===== src/rtl/mem_access_arbiter_if.sv =====
// Bus bundle between the nRisc fetch / load-store stages, the arbiter and
// the 256x8 data memory. The arbiter uses the slave view; the requesters
// plus memory side use the master view.
interface mem_access_arbiter_if #(
    parameter int ADDR_W = 8,
    parameter int DATA_W = 8
);
    // fetch port
    logic              if_req;
    logic [ADDR_W-1:0] if_addr;
    logic              if_ack;
    logic [DATA_W-1:0] if_rdata;
    // load/store port
    logic              ls_req;
    logic              ls_we;
    logic [ADDR_W-1:0] ls_addr;
    logic [DATA_W-1:0] ls_wdata;
    logic              ls_ack;
    logic [DATA_W-1:0] ls_rdata;
    // memory control pins
    logic              mem_ctrl;
    logic              mem_op;
    logic [ADDR_W-1:0] mem_index;
    logic [ADDR_W-1:0] mem_index_lw;
    logic [DATA_W-1:0] mem_wdata;
    logic [DATA_W-1:0] mem_rdata;
    logic              mem_resp;
    // status
    logic              busy;

    modport slave (
        input  if_req, if_addr, ls_req, ls_we, ls_addr, ls_wdata,
        input  mem_rdata, mem_resp,
        output if_ack, if_rdata, ls_ack, ls_rdata,
        output mem_ctrl, mem_op, mem_index, mem_index_lw, mem_wdata,
        output busy
    );

    modport master (
        output if_req, if_addr, ls_req, ls_we, ls_addr, ls_wdata,
        output mem_rdata, mem_resp,
        input  if_ack, if_rdata, ls_ack, ls_rdata,
        input  mem_ctrl, mem_op, mem_index, mem_index_lw, mem_wdata,
        input  busy
    );
endinterface


===== src/rtl/mem_access_arbiter.sv =====
// mem_access_arbiter: shares the single data memory between the read-only
// fetch port and the load/store port. Each port uses level req / 1-cycle ack;
// the memory uses a toggle handshake (mem_ctrl edge starts an access, a
// mem_resp edge ends it). Round-robin between ports when both request.
// Optional feature: define MEM_ARB_TIMEOUT_EN to abort a WAIT that lasts
// TIMEOUT_CYC cycles (adds the sticky o_err output).
module mem_access_arbiter #(
    parameter int ADDR_W      = 8,
    parameter int DATA_W      = 8,
    parameter int TIMEOUT_CYC = 15
) (
    input  logic i_clock,
    input  logic i_reset,
`ifdef MEM_ARB_TIMEOUT_EN
    output logic o_err,
`endif
    mem_access_arbiter_if.slave bus
);

    typedef enum logic [1:0] {
        S_IDLE  = 2'd0,
        S_SETUP = 2'd1,
        S_WAIT  = 2'd2,
        S_DONE  = 2'd3
    } state_t;

    state_t r_state;
    state_t w_next;

    logic              r_resp_q;      // registered mem_resp
    logic              r_exp;         // resp level that means "access done"
    logic              r_last_ls;     // last completed grant: 1 = LS, 0 = IF
    logic              r_grant_ls;    // current grant
    logic              r_grant_we;    // current grant is a store
    logic              r_mem_ctrl;
    logic              r_mem_op;
    logic [ADDR_W-1:0] r_mem_index;
    logic [ADDR_W-1:0] r_mem_index_lw;
    logic [DATA_W-1:0] r_mem_wdata;
    logic              r_if_ack;
    logic              r_ls_ack;
    logic [DATA_W-1:0] r_if_rdata;
    logic [DATA_W-1:0] r_ls_rdata;

    logic w_any_req;
    logic w_pick_ls;
    logic w_complete;
    logic w_timeout;
    logic w_start;
    logic w_fire;
    logic w_finish;

    assign w_any_req  = bus.if_req | bus.ls_req;
    assign w_complete = (r_resp_q == r_exp);

    // Single requester wins outright; with both pending the port that did
    // not get the last grant wins, so contention always alternates.
    always_comb begin
        w_pick_ls = 1'b0;
        if (bus.ls_req && !bus.if_req)
            w_pick_ls = 1'b1;
        else if (bus.ls_req && bus.if_req)
            w_pick_ls = ~r_last_ls;
    end

`ifdef MEM_ARB_TIMEOUT_EN
    logic [7:0] r_cnt;
    logic       r_err;

    // Count cycles spent in WAIT; cleared whenever the FSM is elsewhere.
    always_ff @(posedge i_clock) begin
        if (i_reset)
            r_cnt <= 8'd0;
        else if (r_state == S_WAIT)
            r_cnt <= r_cnt + 8'd1;
        else
            r_cnt <= 8'd0;
    end

    assign w_timeout = (r_state == S_WAIT) && !w_complete &&
                       (r_cnt == 8'(TIMEOUT_CYC - 1));

    // Sticky error flag: once a timeout is seen it stays until reset.
    always_ff @(posedge i_clock) begin
        if (i_reset)
            r_err <= 1'b0;
        else if (w_timeout)
            r_err <= 1'b1;
    end

    assign o_err = r_err;
`else
    logic w_unused_timeout_cfg;
    assign w_unused_timeout_cfg = ^TIMEOUT_CYC;
    assign w_timeout = 1'b0;
`endif

    // State register.
    always_ff @(posedge i_clock) begin
        if (i_reset)
            r_state <= S_IDLE;
        else
            r_state <= w_next;
    end

    // Next-state logic and one-cycle strobes for the datapath.
    always_comb begin
        w_next   = r_state;
        w_start  = 1'b0;
        w_fire   = 1'b0;
        w_finish = 1'b0;
        case (r_state)
            S_IDLE: begin
                if (w_any_req) begin
                    w_start = 1'b1;
                    w_next  = S_SETUP;
                end
            end
            S_SETUP: begin
                // lines were set up last cycle; now they are stable
                w_fire = 1'b1;
                w_next = S_WAIT;
            end
            S_WAIT: begin
                if (w_complete || w_timeout) begin
                    w_finish = 1'b1;
                    w_next   = S_DONE;
                end
            end
            S_DONE: begin
                w_next = S_IDLE;
            end
            default: w_next = S_IDLE;
        endcase
    end

    // Datapath: grant/memory-line latching, toggle, capture, ack pulse.
    // In IDLE exp continually tracks resp_q, so a late response edge from an
    // access killed by reset (or a timeout) is absorbed before the next one.
    always_ff @(posedge i_clock) begin
        if (i_reset) begin
            r_resp_q       <= 1'b0;
            r_exp          <= 1'b0;
            r_last_ls      <= 1'b1;
            r_grant_ls     <= 1'b0;
            r_grant_we     <= 1'b0;
            r_mem_ctrl     <= 1'b0;
            r_mem_op       <= 1'b0;
            r_mem_index    <= '0;
            r_mem_index_lw <= '0;
            r_mem_wdata    <= '0;
            r_if_ack       <= 1'b0;
            r_ls_ack       <= 1'b0;
            r_if_rdata     <= '0;
            r_ls_rdata     <= '0;
        end else begin
            r_resp_q <= bus.mem_resp;
            r_if_ack <= 1'b0;
            r_ls_ack <= 1'b0;

            if (r_state == S_IDLE)
                r_exp <= r_resp_q;

            if (w_start) begin
                r_grant_ls <= w_pick_ls;
                r_grant_we <= w_pick_ls & bus.ls_we;
                if (w_pick_ls && bus.ls_we) begin
                    r_mem_op    <= 1'b1;
                    r_mem_index <= bus.ls_addr;
                    r_mem_wdata <= bus.ls_wdata;
                end else if (w_pick_ls) begin
                    r_mem_op       <= 1'b0;
                    r_mem_index_lw <= bus.ls_addr;
                end else begin
                    // fetch is always a read
                    r_mem_op       <= 1'b0;
                    r_mem_index_lw <= bus.if_addr;
                end
            end

            if (w_fire) begin
                r_mem_ctrl <= ~r_mem_ctrl;
                r_exp      <= ~r_exp;
            end

            if (w_finish) begin
                if (w_timeout)
                    r_exp <= r_resp_q;
                if (r_grant_ls) begin
                    r_ls_ack <= 1'b1;
                    if (!r_grant_we)
                        r_ls_rdata <= w_timeout ? '0 : bus.mem_rdata;
                end else begin
                    r_if_ack   <= 1'b1;
                    r_if_rdata <= w_timeout ? '0 : bus.mem_rdata;
                end
            end

            if (r_state == S_DONE)
                r_last_ls <= r_grant_ls;
        end
    end

    assign bus.mem_ctrl     = r_mem_ctrl;
    assign bus.mem_op       = r_mem_op;
    assign bus.mem_index    = r_mem_index;
    assign bus.mem_index_lw = r_mem_index_lw;
    assign bus.mem_wdata    = r_mem_wdata;
    assign bus.if_ack       = r_if_ack;
    assign bus.ls_ack       = r_ls_ack;
    assign bus.if_rdata     = r_if_rdata;
    assign bus.ls_rdata     = r_ls_rdata;
    assign bus.busy         = (r_state != S_IDLE);

endmodule

===== src/flat_wrapper.sv =====
// flat-port wrapper written by rule: the top's interface ports become plain ports
module mem_access_arbiter_flat 
#(
    parameter int ADDR_W      = 8,
    parameter int DATA_W      = 8,
    parameter int TIMEOUT_CYC = 15
)
  (i_clock, i_reset, bus_if_req, bus_if_addr, bus_ls_req, bus_ls_we, bus_ls_addr, bus_ls_wdata, bus_mem_rdata, bus_mem_resp, bus_if_ack, bus_if_rdata, bus_ls_ack, bus_ls_rdata, bus_mem_ctrl, bus_mem_op, bus_mem_index, bus_mem_index_lw, bus_mem_wdata, bus_busy);
  mem_access_arbiter_if #(.ADDR_W(ADDR_W), .DATA_W(DATA_W)) bus_i ();
  input  logic i_clock;
  input  logic i_reset;
  input wire logic [$bits(bus_i.if_req)-1:0] bus_if_req;
  input wire logic [$bits(bus_i.if_addr)-1:0] bus_if_addr;
  input wire logic [$bits(bus_i.ls_req)-1:0] bus_ls_req;
  input wire logic [$bits(bus_i.ls_we)-1:0] bus_ls_we;
  input wire logic [$bits(bus_i.ls_addr)-1:0] bus_ls_addr;
  input wire logic [$bits(bus_i.ls_wdata)-1:0] bus_ls_wdata;
  input wire logic [$bits(bus_i.mem_rdata)-1:0] bus_mem_rdata;
  input wire logic [$bits(bus_i.mem_resp)-1:0] bus_mem_resp;
  output wire logic [$bits(bus_i.if_ack)-1:0] bus_if_ack;
  output wire logic [$bits(bus_i.if_rdata)-1:0] bus_if_rdata;
  output wire logic [$bits(bus_i.ls_ack)-1:0] bus_ls_ack;
  output wire logic [$bits(bus_i.ls_rdata)-1:0] bus_ls_rdata;
  output wire logic [$bits(bus_i.mem_ctrl)-1:0] bus_mem_ctrl;
  output wire logic [$bits(bus_i.mem_op)-1:0] bus_mem_op;
  output wire logic [$bits(bus_i.mem_index)-1:0] bus_mem_index;
  output wire logic [$bits(bus_i.mem_index_lw)-1:0] bus_mem_index_lw;
  output wire logic [$bits(bus_i.mem_wdata)-1:0] bus_mem_wdata;
  output wire logic [$bits(bus_i.busy)-1:0] bus_busy;
  assign bus_i.if_req = bus_if_req;
  assign bus_i.if_addr = bus_if_addr;
  assign bus_i.ls_req = bus_ls_req;
  assign bus_i.ls_we = bus_ls_we;
  assign bus_i.ls_addr = bus_ls_addr;
  assign bus_i.ls_wdata = bus_ls_wdata;
  assign bus_i.mem_rdata = bus_mem_rdata;
  assign bus_i.mem_resp = bus_mem_resp;
  assign bus_if_ack = bus_i.if_ack;
  assign bus_if_rdata = bus_i.if_rdata;
  assign bus_ls_ack = bus_i.ls_ack;
  assign bus_ls_rdata = bus_i.ls_rdata;
  assign bus_mem_ctrl = bus_i.mem_ctrl;
  assign bus_mem_op = bus_i.mem_op;
  assign bus_mem_index = bus_i.mem_index;
  assign bus_mem_index_lw = bus_i.mem_index_lw;
  assign bus_mem_wdata = bus_i.mem_wdata;
  assign bus_busy = bus_i.busy;
  mem_access_arbiter #(.ADDR_W(ADDR_W), .DATA_W(DATA_W), .TIMEOUT_CYC(TIMEOUT_CYC)) u_core (.i_clock(i_clock), .i_reset(i_reset), .bus(bus_i));
endmodule

===== config.mk =====
export PLATFORM = ihp-sg13g2
export DESIGN_NAME = mem_access_arbiter_flat
export DESIGN_NICKNAME = d
export VERILOG_FILES = /design/src/rtl/mem_access_arbiter_if.sv /design/src/rtl/mem_access_arbiter.sv /design/src/flat_wrapper.sv
export SDC_FILE = /design/constraint.sdc
export NUM_CORES = 1
export LEC_CHECK = 0
export BUFFER_PORTS_ARGS = -buffer_cell sg13g2_buf_2
export CAP_MARGIN = 10
export CORE_ASPECT_RATIO = 0.6
export CORE_MARGIN = 22
export CORE_UTILIZATION = 46
export DETAILED_ROUTE_END_ITERATION = 6
export GPL_TIMING_DRIVEN = 0
export PLACE_DENSITY_LB_ADDON = 0.3
export SETUP_SLACK_MARGIN = 0.3
export SLEW_MARGIN = 40
export SYNTH_ARGS = -nofsm -noshare
export SYNTH_HDL_FRONTEND = slang
export SYNTH_SLANG_ARGS = --single-unit
export TNS_END_PERCENT = 10

===== constraint.sdc =====
create_clock -name i_clock -period 1.1 [get_ports i_clock]
set_clock_uncertainty 0.2 [all_clocks]
set_input_delay 0.22 -clock i_clock [delete_from_list [all_inputs] [get_ports i_clock]]
set_output_delay 0.22 -clock i_clock [all_outputs]
set_load 0.02 [all_outputs]

==> results by group, run 1 <==
Routing
  – Vias: 2083
  – 1st-pass router iterations: 4
  – Metal3 WL: 4.52 mm
  – Post-DRT Antenna Nets: 0
  – Initial DRC Count: about 130
  – Wl on Metal2: 5.74 mm
  – Avg WL per Cell: 25.7 um
  – Remaining DRCs: 0
  – Metal4 wire length: approximately 290 um
  – Routed vias/inst: between 5 and 6
  – Final WL: 10.6 mm

Hold path
  – Hold path cells: 2
  – Hold Crit Class: primary input to register

Finish
  – Final Cell Area: 6630 sq um
  – Final-stage net count: 444
  – P&R area growth vs syn: 57.9%
  – Leading cell types in the layout, fill and taps excluded: buf_2, tiehi, buf_8, dfrbpq_2, buf_1
  – Layout cell share with drive strength beyond 1: 47.7%
  – Most common cell after layout, fill and taps aside: buf_2
  – Final core occ: 75.1%
  – FILL cells: ~390
  – N_diodes: 0

Global route
  – All-Layer GR Usage: 7.08%
  – Grt ovf: 0
  – First-pass GRT wire length: 15.5 mm
  – Vias in the first global route: approximately 2200
  – Largest net degree at the start of global routing: 9
  – Initial antenna violation count: 0

Floorplanning
  – Die area: 19700 sq um
  – Core ar.: 8830 sq um
  – Ports: 83
  – FP Rows: 19
  – Starting Density: a little under half
  – Die span in x: 167 um
  – Well Taps: 0
  – Die Ht: 118 um

Logic synthesis
  – Predominant post-synthesis flop cell: dfrbpq_1
  – Syn Inst Count: 230
  – Ys Warns: 1
  – Synth cell types: 29
  – Sequential element share of the synthesized area: roughly three fifths
  – Syn Area/Cell: 18.2 sq um
  – Post-synthesis cell area: 4200 sq um
  – Synth Register Bits: 50

Status
  – Violated checks: hold timing, setup timing
  – Outcome: finished with violations

Timing
  – F_max: between 0.7 and 0.8 GHz
  – RSZ-0062 raised after global routing: true
  – Hold_ws: -69.8 ps
  – Tcrit/Tclk final: 118%
  – Worst-Margin Slew: around 220 ps
  – Max_slew headroom: about nine tenths
  – Pins over their fanout limit: 0
  – Final setup vio count: between 40 and 50
  – Setup ws final: -193 ps
  – Final hold vios: 25
  – Final Max Slew Viols: 0
  – Min Tclk post-route: approximately 1300 ps

Run
  – Max Cap Viol: 0

Placement
  – Post-DP HPWL: around 7.6 mm
  – GP Congestion: around 0.54
  – Area of placed instances: 5360 sq um
  – Port Buf Inserts: 80

Setup path
  – Cells on worst reg2reg path: 10
  – CP endpoint kind: register
  – Crit-path max FO: 4
  – WP data required: 1000 ps
  – Worst setup SP type: register
  – WP data arrival: 1200 ps
  – Crit path kind: register to register

Clock network
  – Clk Latency, worst-skew pair: 240 ps
  – CTS tree: built
  – CTS root buffer: buf_4
  – Sink Count: 50
  – CTS Buf Count: 9
  – Clk slew on worst S/H paths: 50 ps
  – Htree depth: 3
  – Longest Clk Path Bufs: 2

Pwr
  – Design Power: 4.07 mW
  – PD cells: a little over 600 nW/um^2
  – P_leak: 198 nW
  – Worst IR Drop VDD: ~12 mV
synthesized netlist by cell type, types with 3 or more instances:
library cell / n / area [sq um]
dfrbpq_1: 50 / 2450
nand2_1: 44 / 319
a21oi_1: 37 / 336
nand2b_1: 13 / 118
nor2_1: 11 / 79.8
nor2b_1: 10 / 90.7
and3_1: 9 / 114
a221oi_1: 8 / 116
buf_1: 8 / 58.1
mux2_1: 8 / 145
buf_2: 5 / 45.4
buf_8: 3 / 70.8
inv_1: 3 / 16.3
routing by layer:
metal   GRT usage, %  vias up  share of wire, %
Metal1             -     1129                 -
Metal2          18.2      911                54
Metal3          11.0       43                43
Metal4             0        0               2.7
Metal5             0        -                 0
cell families after synthesis:
group                     synth area share (%)
AOI/OAI and AO/OA                         11.5
xor gates and xnor gates                 0.692
buffers and inverters                     4.89
DFF                                       58.4
muxes                                     3.46
other                                    0.173
and+or+nand+nor                           20.9
cell type report:
| class | instances | area [sq um] | share of cell area [%] |
|---|---|---|---|
| inverters | 3 | 18.1 | 0.274 |
| clock buffers | 10 | 138 | 2.08 |
| tie cells | 50 | 363 | 5.47 |
| plain buffers | 17 | 243 | 3.67 |
| clock inverters | 6 | 32.7 | 0.493 |
| repair buffers | 116 | 1570 | 23.7 |
| flip-flops and latches | 50 | 2500 | 37.8 |
| multi-input cells | 159 | 1760 | 26.5 |
final timing paths:
| path | startpoint | to | slack (ps) |
|---|---|---|---|
| worst min register to register | u_core.bus.mem_wdata[3]$_SDFFE_PP0P_ | u_core.bus.mem_wdata[3]$_SDFFE_PP0P_ | 100 |
| worst max register to register | u_core.r_state[0]$_SDFFE_PP0P_ | u_core.r_state[1]$_SDFFE_PP0P_ | -190 |
| worst max-delay path | u_core.r_state[0]$_SDFFE_PP0P_ | u_core.r_state[1]$_SDFFE_PP0P_ | -190 |
| worst min-delay path | bus_mem_resp | u_core.r_resp_q$_SDFF_PP0_ | -70 |
sequential cells by signal (all words and copies together), names as in the netlist, 2 cells and up:
register and cells:
u_core.bus.if_rdata 8, u_core.bus.ls_rdata 8, u_core.bus.mem_index 8, u_core.bus.mem_index_lw 8
u_core.bus.mem_wdata 8, u_core.r_state 2
worst max-delay path, stage by stage, from the launching register on:
cell and delay, ps:
dfrbpq_2 210, nand2b_2 130, buf_1 90, buf_1 70, buf_1 70, buf_1 60, buf_1 60, buf_1 70
buf_1 70, buf_1 60, a21oi_1 70
report_power, final:
part	internal, mW	switching [mW]
combinational	0.366	0.314
clock	0.328	0.409
sequential	2.60	0.0532
repair_timing:
| item | CTS | global route |
|---|---|---|
| setup buffers | 20 | 5 |
| resized for setup | 101 | 39 |
| hold endpoints to repair | 25 | 26 |
| endpoints found under the setup margin | 93 | 95 |
| pin swaps | 26 | 14 |
stage by stage:
stage          TNS (ps)  std cells  worst slack [ps]
2_1_floorplan      -349        279             -41.1
3_5_place_dp      -8030        370              -325
5_1_grt           -6380        411              -234
4_1_cts           -2440        406              -141
3_3_place_gp      -4310        359              -183
6_report          -4480        411              -193
No activity file was read; power rests on OpenSTA's default activity.
==> inputs of run 2 (changes only) <==
--- a/config.mk
+++ b/config.mk
@@ -9,7 +9,7 @@
 export CAP_MARGIN = 10
 export CORE_ASPECT_RATIO = 0.6
 export CORE_MARGIN = 22
-export CORE_UTILIZATION = 46
+export CORE_UTILIZATION = 55
 export DETAILED_ROUTE_END_ITERATION = 6
 export GPL_TIMING_DRIVEN = 0
 export PLACE_DENSITY_LB_ADDON = 0.3
==> constraint.sdc (replaced) <==
create_clock -name i_clock -period 1.57 [get_ports i_clock]
set_clock_uncertainty 0.2 [all_clocks]
set_input_delay 0.314 -clock i_clock [delete_from_list [all_inputs] [get_ports i_clock]]
set_output_delay 0.314 -clock i_clock [all_outputs]
set_load 0.02 [all_outputs]
==> results by group, run 2 (synthesized netlist as in run 1, its figures left out) <==
Finish
  – P&R area growth vs syn: 39.3%
  – N_diodes: 0
  – Leading cell types in the layout, fill and taps excluded: buf_2, tiehi, dfrbpq_1, buf_1, nand2_1
  – Layout cell share with drive strength beyond 1: 28.1%
  – Sequential Area: 2450 sq um
  – Final-stage net count: roughly 450
  – Multi-input gate area: 1560 sq um
  – FILL cells: approximately 310
  – Non-filler cells, final: a little over 400
  – Most common cell after layout, fill and taps aside: buf_2

Global route
  – Largest net degree at the start of global routing: 9
  – All-Layer GR Usage: 8.14%
  – Initial antenna violation count: 0
  – Vias in the first global route: 2181
  – Grt ovf: 0
  – First-pass GRT wire length: about 15 mm

Pwr
  – Clock power frac: between 10% and 20%
  – Sw frac: 19.2%
  – Comb power frac: 13.8%
  – Psw: 0.522 mW
  – PD cells: 464 nW/um^2
  – Worst IR Drop VDD: 9.48 mV
  – P_leak: 120 nW
  – Seq pwr share: between 60% and 70%
  – Internal power: 2.19 mW

Floorplanning
  – Well Taps: 0
  – FP Rows: 17
  – Die span in x: 157 um
  – Core ar.: 7220 sq um
  – Starting Density: 58.1%
  – Ports: 83
  – Die Ht: 112 um
  – Die area: 17500 sq um

Setup path
  – Crit path kind: register to register
  – Slowest-stage cell, CP: dfrbpq_1
  – CP peak stage delay: ~210 ps
  – WP data arrival: 1200 ps
  – CP endpoint kind: register
  – WP data required: 1490 ps
  – Worst setup SP type: register
  – Crit path buffers/inverters: 2
  – Crit path top cell by count: buf_1
  – CP Cell Sequence: xor2_1, nor3_2, buf_1, buf_1, nand2b_1, a21oi_1
  – Crit-path max FO: 7
  – CP delay by family, top: simple AND/OR/NAND/NOR gates

Routing
  – Initial DRC Count: between 100 and 150
  – Routed vias/inst: 5.41
  – Vias: 2235
  – Remaining DRCs: 0
  – Final WL: 10.6 mm
  – 1st-pass router iterations: 4
  – Avg WL per Cell: approximately 26 um
  – Post-DRT Antenna Nets: 0

Timing
  – F_max: 0.776 GHz
  – RSZ-0062 raised after global routing: true
  – Final Max Slew Viols: 0
  – Final setup vio count: 0
  – Tcrit/Tclk final: between 80% and 90%
  – Final hold vios: 0
  – Worst-Margin Slew: 217 ps
  – Pins over their fanout limit: 0
  – Min Tclk post-route: 1290 ps
  – Setup TNS: 0 ps
  – Max_slew headroom: 91.4%

Run
  – Max Cap Viol: 0

Clock network
  – Htree depth: 3
  – CTS Buf Count: 9
  – Clk slew on worst S/H paths: approximately 50 ps
  – Sink Count: 50
  – Longest Clk Path Bufs: 2
  – CTS tree: built
  – CTS root buffer: buf_4
  – Clk Latency, worst-skew pair: 240 ps

Placement
  – GP Congestion: 0.520
  – Port Buf Inserts: 80
  – Post-DP HPWL: 7.97 mm
  – Placed Cells incl. Taps: 370

Hold path
  – Hold Crit Class: primary input to register

Status
  – Outcome: complete, no violations
## run 2: per-stage QoR
stage	power, mW	worst slack [ps]	instance area (sq um)	hold WS, ps	util, %
after floorplan	2.03	396	4550	110	-
after global placement	2.15	172	5280	84.0	73.1
after detailed placement	2.17	-27.1	5360	93.9	74.2
after CTS	2.69	287	5680	12.9	78.8
after global routing	2.80	193	5840	19.6	81.0
final	2.71	281	5840	45.6	81.0
## run 2: timing repair
action,in CTS,in global routing
setup endpoints to repair,36,35
hold endpoints to repair,0,1
setup buffers,17,10
resized for setup,12,12
hold buffers,0,1
pin swaps,3,4
## run 2: power by group through the flow
stage	Clock, mW	Sequential, mW	Combinational (mW)
finish	0.509	1.83	0.374
global route	0.560	1.83	0.405
CTS	0.519	1.83	0.345
detailed placement	0	1.86	0.312
global placement	0	1.85	0.293
floorplan	0	1.88	0.146
## run 2: worst paths after layout
check                                       startpoint                                   end  slack (ps)  depth (start not counted)
setup / recovery             u_core.r_exp$_SDFFE_PP0P_   u_core.bus.if_rdata[4]$_SDFFE_PP0P_         280                          6
hold / removal                          bus_ls_addr[7]  u_core.bus.mem_index[7]$_SDFFE_PP0P_          50                          3
setup reg to reg             u_core.r_exp$_SDFFE_PP0P_   u_core.bus.if_rdata[4]$_SDFFE_PP0P_         280                          6
hold reg to reg   u_core.bus.mem_index[5]$_SDFFE_PP0P_  u_core.bus.mem_index[5]$_SDFFE_PP0P_         100                          2
## run 2: cell type report
cell class,instances,share of cell area (%)
clock buffer,9,2.24
inverter,3,0.310
buffer,17,3.69
multi-input combinational,159,26.7
timing repair buffer,119,18.3
clock inverter,6,0.559
sequential,50,42.0
tie,50,6.21
## run 2: worst reg2reg max path: stages, from the launching register on
cell	delay [ps]
dfrbpq_1	210
xor2_1	150
nor3_2	190
buf_1	110
buf_1	140
nand2b_1	110
a21oi_1	60
## run 2: routing by layer
| metal | global-route usage [%] | up-vias | wire length, um |
|---|---|---|---|
| Metal5 | 0 | - | 0 |
| Metal4 | 0 | 0 | 511 |
| Metal3 | 12.3 | 100 | 4440 |
| Metal2 | 21.3 | 1003 | 5660 |
| Metal1 | - | 1132 | - |
==> inputs of run 3 (changes only) <==
--- a/config.mk
+++ b/config.mk
@@ -5,11 +5,12 @@
 export SDC_FILE = /design/constraint.sdc
 export NUM_CORES = 1
 export LEC_CHECK = 0
+export ABC_AREA = 1
 export BUFFER_PORTS_ARGS = -buffer_cell sg13g2_buf_2
 export CAP_MARGIN = 10
 export CORE_ASPECT_RATIO = 0.6
 export CORE_MARGIN = 22
-export CORE_UTILIZATION = 55
+export CORE_UTILIZATION = 53
 export DETAILED_ROUTE_END_ITERATION = 6
 export GPL_TIMING_DRIVEN = 0
 export PLACE_DENSITY_LB_ADDON = 0.3
==> constraint.sdc (replaced) <==
create_clock -name i_clock -period 1.3 [get_ports i_clock]
set_clock_uncertainty 0.2 [all_clocks]
set_input_delay 0.26 -clock i_clock [delete_from_list [all_inputs] [get_ports i_clock]]
set_output_delay 0.26 -clock i_clock [all_outputs]
set_load 0.02 [all_outputs]
==> results by group, run 3 <==
Setup path
  – CP Cell Sequence: xnor2_1, buf_1, buf_1, nand3_1, buf_2, buf_8, nand2b_1, nor2b_2
  – Stages on worst setup path: 8
  – Crit-path max FO: 8
  – Slowest-stage cell, CP: dfrbpq_2
  – Worst setup SP type: register
  – CP delay by family, top: buffers and inverters
  – WP data arrival: 1270 ps
  – Crit path buffers/inverters: 4
  – CP peak stage delay: 200 ps
  – Crit path top cell by count: buf_1
  – Crit path kind: register to register
  – Cells on worst reg2reg path: 8
  – WP data required: between 1000 and 1500 ps
  – CP endpoint kind: register

Timing
  – Max_slew headroom: slightly above 90%
  – Worst-Margin Slew: 218 ps
  – Min Tclk post-route: 1350 ps
  – Final Max Slew Viols: 0
  – Setup ws final: -48.5 ps
  – F_max: 0.742 GHz
  – Pins over their fanout limit: 0
  – RSZ-0062 raised after global routing: true
  – Tcrit/Tclk final: 104%
  – Final setup vio count: 4
  – Final hold vios: 0
  – Hold_ws: 32.4 ps

Logic synthesis
  – Share of the synthesized area in the top cell type: 51.5%
  – Predominant post-synthesis flop cell: dfrbpq_1
  – Sequential element share of the synthesized area: 51.5%
  – Synth area leaders: dfrbpq_1, nand2_1, nor2_1
  – Most frequent cell after synthesis: dfrbpq_1
  – Synth cell types: 23
  – Post-synthesis cell area: 4750 sq um
  – Ys Warns: 1
  – Synth Register Bits: 50
  – Syn Area/Cell: around 15 sq um
  – Yosys top cell by area: dfrbpq_1
  – Syn Inst Count: between 300 and 400
  – Top post-synthesis cells by count: dfrbpq_1, nand2_1, nor2_1, inv_1, nand2_2

Finish
  – P&R area growth vs syn: 64.4%
  – Layout cell share with drive strength beyond 1: 48.2%
  – FILL cells: 227
  – Leading cell types in the layout, fill and taps excluded: buf_8, tiehi, buf_2, dfrbpq_2, buf_1
  – Final Cell Area: 7810 sq um
  – Most common cell after layout, fill and taps aside: buf_8
  – N_diodes: 0
  – Final-stage net count: between 500 and 600
  – Final core occ: 89.2%

Floorplanning
  – Die Ht: 117 um
  – FP Rows: 19
  – Starting Density: 54.3%
  – Core ar.: 8760 sq um
  – Ports: 83
  – Die span in x: 166 um
  – Die area: 19500 sq um
  – Well Taps: 0

Pwr
  – Psw: 0.871 mW
  – Design Power: 3.88 mW
  – P_leak: 165 nW
  – Sw frac: 22.5%
  – Worst IR Drop VDD: 7.82 mV
  – PD cells: 496 nW/um^2
  – Comb power frac: 24.5%
  – Internal power: 3.01 mW
  – Clock power frac: 16.6%
  – Seq pwr share: 58.9%

Global route
  – Vias in the first global route: 2769
  – All-Layer GR Usage: 8.63%
  – Initial antenna violation count: 0
  – First-pass GRT wire length: 18.8 mm
  – Grt ovf: 0
  – Largest net degree at the start of global routing: 9

Placement
  – Area of placed instances: 5960 sq um
  – GP Congestion: 0.540
  – Port Buf Inserts: 81
  – Place WS: -299 ps
  – Post-DP HPWL: a little under 9 mm

Clock network
  – CTS Buf Count: 9
  – Htree depth: 3
  – Clk Latency, worst-skew pair: 240 ps
  – Sink Count: 50
  – Longest Clk Path Bufs: 2
  – CTS root buffer: buf_4
  – Clk slew on worst S/H paths: 60 ps
  – CTS tree: built

Status
  – Outcome: finished with violations
  – Violated checks: setup timing

Routing
  – Wl on Metal2: 7.90 mm
  – Avg WL per Cell: a little over 30 um
  – Metal3 WL: 6.32 mm
  – Metal4 wire length: 1.41 mm
  – Vias: 2978
  – Initial DRC Count: 251
  – Post-DRT Antenna Nets: 0
  – Routed vias/inst: 5.79
  – 1st-pass router iterations: 4
  – Remaining DRCs: 0
  – Final WL: 15.7 mm

Run
  – Max Cap Viol: 0

Hold path
  – Hold Crit Class: primary input to register
  – Hold path cells: 2
[run 3: cell types whose count changed in the layout (fill, tap and decap cells not counted), sizes merged, moves of 11 or more]
cell | before | now
nor2 | 13 | 59
a21oi | 37 | 5
nand2 | 44 | 71
inv | 9 | 34
buf | 144 | 165
nand4 | 1 | 16
nand2b | 13 | 24
[run 3: layout make-up]
cell class	count	area, sq um	area share (%)
sequential	50	2530	32.4
timing repair buffer	141	2200	28.2
buffer	16	357	4.58
clock buffer	9	131	1.67
inverter	28	165	2.11
multi-input combinational	214	2030	26.0
tie	50	363	4.65
clock inverter	6	32.7	0.418
[run 3: final timing paths]
path | from | to | slack [ps]
max | u_core.r_exp$_SDFFE_PP0P_ | u_core.bus.if_rdata[7]$_SDFFE_PP0P_ | -50
min | i_reset | u_core.r_grant_ls$_SDFFE_PP0P_ | 30
max reg2reg | u_core.r_exp$_SDFFE_PP0P_ | u_core.bus.if_rdata[7]$_SDFFE_PP0P_ | -50
min reg2reg | u_core.bus.mem_index[7]$_SDFFE_PP0P_ | u_core.bus.mem_index[7]$_SDFFE_PP0P_ | 120
[run 3: what timing repair did]
item,4_1_cts,5_1_grt
setup endpoints to repair,87,93
hold buffers,1,0
setup buffers,23,20
pin swaps,9,38
resized for setup,44,137
hold endpoints to repair,1,0
[run 3: per-layer routing]
layer	share of wire, %	track usage (%)
Metal3	40	13.9
Metal2	50	21.2
Metal4	9.0	0.491
Metal5	0.11	0
[run 3: cells by family after synthesis]
family	after synthesis	share of synthesized area (%)
AND/OR/NAND/NOR	197	36.7
flip-flops	50	51.5
buffers and inverters	44	8.21
AO/OA/AOI/OAI	16	3.13
XOR/XNOR	1	0.305
other	1	0.153
[run 3: metrics by stage]
stage	std cells	TNS, ps
global placement	439	-338
finish	514	-127
CTS	494	0
global route	514	-760
detailed placement	455	-7360
floorplan	358	0
[run 3: power by group through the flow]
stage	combinational, mW	sequential [mW]	clock (mW)
finish	0.950	2.28	0.645
global route	1.00	2.29	0.696
CTS	0.639	2.24	0.629
detailed placement	0.529	2.27	0
global placement	0.491	2.26	0
floorplan	0.285	2.31	0
